`src/rtl/stopwatch_pkg.sv`:
```
// Shared types and constants for the stopwatch controller and its BCD digits.
package stopwatch_pkg;

    typedef logic [3:0] bcd_t;

    typedef enum logic [1:0] {
        IDLE  = 2'd0,
        RUN   = 2'd1,
        PAUSE = 2'd2
    } sw_state_t;

    localparam bcd_t BCD_MAX = 4'd9;

endpackage

```
`src/rtl/stopwatch_ctrl_bcd_digit.sv`:
```
// One BCD decade digit: counts 0..9 on inc, wraps 9->0, flags when it sits at 9.
// The carry into this digit is built by the controller from the at_max chain.
module bcd_digit
    import stopwatch_pkg::*;
(
    input  logic clk,
    input  logic rst,
    input  logic clr,
    input  logic inc,
    output bcd_t q,
    output logic at_max
);

    // digit register: clear wins over increment
    always_ff @(posedge clk or posedge rst) begin
        if (rst)
            q <= '0;
        else if (clr)
            q <= '0;
        else if (inc)
            q <= (q == BCD_MAX) ? 4'd0 : q + 4'd1;
    end

    assign at_max = (q == BCD_MAX);

endmodule

```
`src/rtl/stopwatch_ctrl.sv`:
```
// Start/stop/clear stopwatch sequencer over a chain of cascaded BCD digits.
// A prescaler divides clk into count ticks; the digit carry ripples in the
// same cycle as the tick. Optional lap freeze of the displayed value is
// built only when STOPWATCH_LAP_HOLD_EN is defined.
module stopwatch_ctrl
    import stopwatch_pkg::*;
#(
    parameter int NUM_DIGITS = 4,
    parameter int TICK_DIV   = 10
) (
    input  logic                    clk,
    input  logic                    rst,
    input  logic                    start_stop,
    input  logic                    clear,
    input  logic                    lap,
    output logic [4*NUM_DIGITS-1:0] digits,
    output logic                    running,
    output logic                    overflow,
    output logic                    lap_active
);

    localparam int            PW   = (TICK_DIV > 1) ? $clog2(TICK_DIV) : 1;
    localparam logic [PW-1:0] PMAX = PW'(TICK_DIV - 1);

    sw_state_t                  state, state_nxt;
    logic [PW-1:0]              presc;
    logic                       tick;
    logic [NUM_DIGITS:0]        carry;
    logic [NUM_DIGITS-1:0]      at_max;
    bcd_t [NUM_DIGITS-1:0]      live;

    // state register
    always_ff @(posedge clk or posedge rst) begin
        if (rst)
            state <= IDLE;
        else
            state <= state_nxt;
    end

    // next state: clear beats start_stop
    always_comb begin
        state_nxt = state;
        if (clear)
            state_nxt = IDLE;
        else if (start_stop) begin
            case (state)
                IDLE:    state_nxt = RUN;
                RUN:     state_nxt = PAUSE;
                PAUSE:   state_nxt = RUN;
                default: state_nxt = IDLE;
            endcase
        end
    end

    // outputs decoded from the state register
    always_comb begin
        running = (state == RUN);
    end

    assign tick = (state == RUN) && (presc == PMAX);

    // prescaler advances only in RUN, so PAUSE keeps its phase for resume
    always_ff @(posedge clk or posedge rst) begin
        if (rst)
            presc <= '0;
        else if (clear)
            presc <= '0;
        else if (state == RUN)
            presc <= tick ? '0 : presc + 1'b1;
    end

    // ripple enables: digit i moves when tick and every lower digit is at 9
    assign carry[0] = tick;
    for (genvar i = 0; i < NUM_DIGITS; i++) begin : g_dig
        assign carry[i+1] = carry[i] & at_max[i];

        bcd_digit u_dig (
            .clk    (clk),
            .rst    (rst),
            .clr    (clear),
            .inc    (carry[i]),
            .q      (live[i]),
            .at_max (at_max[i])
        );
    end

    // sticky overflow: carry out of the top digit means all-9s wrapped to all-0s
    always_ff @(posedge clk or posedge rst) begin
        if (rst)
            overflow <= 1'b0;
        else if (clear)
            overflow <= 1'b0;
        else if (carry[NUM_DIGITS])
            overflow <= 1'b1;
    end

`ifdef STOPWATCH_LAP_HOLD_EN
    logic                  lap_q;
    bcd_t [NUM_DIGITS-1:0] cap;

    // lap toggles the freeze; capture the live value seen on the turn-on edge
    always_ff @(posedge clk or posedge rst) begin
        if (rst) begin
            lap_q <= 1'b0;
            cap   <= '0;
        end else if (clear) begin
            lap_q <= 1'b0;
        end else if (lap && !start_stop && state != IDLE) begin
            lap_q <= !lap_q;
            if (!lap_q)
                cap <= live;
        end
    end

    assign lap_active = lap_q;
    assign digits     = lap_q ? cap : live;
`else
    logic unused_lap;

    assign unused_lap = lap;
    assign lap_active = 1'b0;
    assign digits     = live;
`endif

endmodule

```
`config.mk`:
```
export PLATFORM = asap7
export DESIGN_NAME = stopwatch_ctrl
export DESIGN_NICKNAME = d
export VERILOG_FILES = /design/src/rtl/stopwatch_pkg.sv /design/src/rtl/stopwatch_ctrl_bcd_digit.sv /design/src/rtl/stopwatch_ctrl.sv
export SDC_FILE = /design/constraint.sdc
export NUM_CORES = 1
export LEC_CHECK = 0
export BUFFER_PORTS_ARGS = -buffer_cell BUFx2_ASAP7_75t_R
export CORE_ASPECT_RATIO = 0.9
export CORE_MARGIN = 1
export CORE_UTILIZATION = 57
export CORNER = BC
export CTS_CLUSTER_DIAMETER = 5
export CTS_CLUSTER_SIZE = 10
export DETAILED_ROUTE_END_ITERATION = 8
export PLACE_DENSITY = 0.81
export SLEW_MARGIN = 25
export SYNTH_ARGS = -nofsm -noshare
export SYNTH_HDL_FRONTEND = slang
export SYNTH_SLANG_ARGS = --single-unit
```
`constraint.sdc`:
```
# times in ps, capacitances in fF
create_clock -name clk -period 220 [get_ports clk]
set_input_delay 22 -clock clk [delete_from_list [all_inputs] [get_ports clk]]
set_output_delay 22 -clock clk [all_outputs]
set_load 5 [all_outputs]
```
==> results.ini <==
[power]
power_density_nw_per_um2=12500
leakage_uw=0.0124
peakVddDrop_mv=3.83
finalPower_uw=316

[floorplanning]
die_height_um=7.82
die_area_sq_um=66.2
core_area_sq_um=36.4
die_width_um=8.47
rows=21
start_util_pct=58.9
ios=24

[timing]
drv_slew=0
rsz0062_at_grt=no
fin_tns_setup_ps=0
relSlewSlack_pct=55.0
worst_pin_slew_ps=144
fmax_ghz=4.97
clock_skew_ps=3.59
fin_crit_sh_pct=91.5
final-setup-viol-count=0
hold_violations=0
finalCriticalPeriod_ps=201

[worst_setup_path]
crit_family=simple AND/OR/NAND/NOR gates
critPathLaunch=state[0]$_DFFE_PP0P_
rr_startpoint=state[0]$_DFFE_PP0P_
crit_chain=INVx2, AND4x1, AO31x2, AND5x1, OR3x2
critPathKind=reg -> reg
crit_arrival_ps=225
cp_max_fo=9
reg2reg_depth=5
r2r_slack_ps=19
cp-end-kind=register
cp-start-kind=register
path_buf_inv=1
crit_required_ps=244
critical_path.max_stage_delay_ps=52
slowest_stage=DFFASRHQNx1
cp.depth=5

[yosys]
ys_ff_latch=23
synth_cell_types=36
synthCells=159
syn_area_sq_um=21.5
syn_area_per_cell_sq_um=0.135
yosysSeqAreaShare_pct=40.6
yosysWarnings=1

[route]
drt_iter0_drc=35
routed_wirelength_um=402
drtPass1Iterations=2
drc=0
post_drt_wl_per_cell_um=1.64
num_vias=1635
via_per_inst=6.67
drt.antenna.violating_nets=0

[clock_tree]
cts_tree=built
clk_path_buf_depth=2
cts_resized=0
cts_sinks=23
clock_latency_ps=37
htree_levels=1
path_clk_slew_ps=30
cts_buffers=3
cts-root-buf=BUFx2

[place]
portBuffers=21
dp_cells=240
hpwlAfterDp_um=305
place.gp.congestion=0.515

[run_status]
status=completed

[global_route]
grt_pass1_vias=1561
gr-total-overflow=0
grt_pass1_wl_um=687
grt.total_usage_pct=8.19
grt_max_degree=24

[hold_path]
holdPathStages=3
min_from=start_stop
hold_class=in -> reg

[cells_and_area]
area_growth_pct=18.1
layout.cells.most_common_list=BUFx2 (25), DFFASRHQNx1 (23), TIEHIx1 (23)
stdcell_count=245
diodes=0
nets=209
final_common_cell=BUFx2
fillCellCount=211
layout-drive-gt1-share_pct=33.5

[job]
drv_cap=0

## report_power, final
group	leakage [uW]	internal [uW]	switching [uW]	total (uW)
clock	0.000359	49.5	49.3	98.8
combinational	0.00963	37.7	58.8	96.5
sequential	0.00237	109	11.7	121
total	0.0124	197	120	316
## registers in the layout, indices dropped and copies added (netlist names)
register,cells
presc,4
g_dig.u_dig.q,16
overflow,1
state,2
## worst register-to-register path: stages (launching register included)
cell and delay [ps]:
DFFASRHQNx1 52, INVx2 12, AND4x1 43, AO31x2 34
AND5x1 34, OR3x2 14
## cells in the mapped netlist, drive strengths merged
| library cell | n | share of area (%) |
|---|---|---|
| INV | 25 | 5.8 |
| DFFASRHQN | 23 | 41 |
| AND3 | 15 | 6.1 |
| AO21 | 12 | 5.0 |
| NOR2 | 12 | 4.9 |
| AND4 | 9 | 4.4 |
| AND2 | 8 | 3.3 |
| BUF | 7 | 2.9 |
| OA21 | 7 | 3.3 |
| AOI21 | 5 | 2.7 |
| NAND2 | 5 | 2.0 |
| OR3 | 4 | 1.7 |
| AND5 | 3 | 2.4 |
| AO31 | 3 | 3.3 |
| AO32 | 3 | 1.6 |
| OA211 | 3 | 1.6 |
| OAI21 | 3 | 1.6 |
| OR4 | 2 | 0.95 |
| XNOR2 | 2 | 1.5 |
| AO221 | 1 | 0.68 |
| AO22 | 1 | 0.68 |
| NAND3 | 1 | 0.75 |
| OAI22 | 1 | 0.68 |
| OR2 | 1 | 0.41 |
| OR5 | 1 | 0.61 |
| TIEHI | 1 | 0.20 |
| TIELO | 1 | 0.20 |
## final cells by class
| type | count | area, sq um | share of cell area, % |
|---|---|---|---|
| multi-input combinational | 102 | 10.8 | 42.6 |
| timing repair buffer | 25 | 1.87 | 7.36 |
| clock buffer | 4 | 0.452 | 1.78 |
| tap | 42 | 1.22 | 4.83 |
| tie | 24 | 1.05 | 4.14 |
| inverter | 25 | 1.24 | 4.89 |
| sequential | 23 | 8.72 | 34.4 |
## routing by layer
| layer | wire length [um] | share of wire (%) | track usage, % | up-vias |
|---|---|---|---|---|
| M4 | 47 | 12 | 2.58 | 17 |
| M1 | - | - | - | 615 |
| M3 | 204 | 51 | 17.8 | 109 |
| M6 | 0 | 0 | 0 | 0 |
| M2 | 136 | 34 | 17.4 | 894 |
| M5 | 13 | 3.2 | 2.25 | 0 |
| M7 | 0 | 0 | 0 | - |
## cell families after synthesis
family	count (synthesis)	synth area share, %
flops	23	40.6
simple gates	61	27.6
other cells	2	0.408
xor+xnor	2	1.49
compound gates	39	21.3
buf+inv	32	8.63
## path summary, 6_finish.rpt
check                                                  end
setup / recovery           g_dig[1].u_dig.q[3]$_DFFE_PP0P_
hold / removal                        state[1]$_DFFE_PP0P_
hold reg to reg                       overflow$_DFFE_PP0P_
min in group asynchronous             state[1]$_DFFE_PP0P_
max in group asynchronous             overflow$_DFFE_PP0P_
setup reg to reg           g_dig[1].u_dig.q[3]$_DFFE_PP0P_
## per-stage QoR
stage | instance area (sq um) | util, % | hold WS [ps] | setup WS, ps
finish | 25.4 | 69.6 | 5.51 | 18.7
detailed placement | 24.8 | 68.1 | 40.0 | 25.3
CTS | 25.4 | 69.6 | 5.43 | 20.5
global placement | 24.8 | 68.1 | 40.2 | 27.4
global route | 25.4 | 69.6 | 3.19 | 12.8
floorplan | 22.4 | - | 31.0 | 29.2
## repair_timing
action,in CTS,in global routing
endpoints found under the setup margin,0,0
hold buffers,1,0
setup buffers,0,0
hold endpoints to repair,1,0
Note: power is estimated with default switching activity, not from simulation.
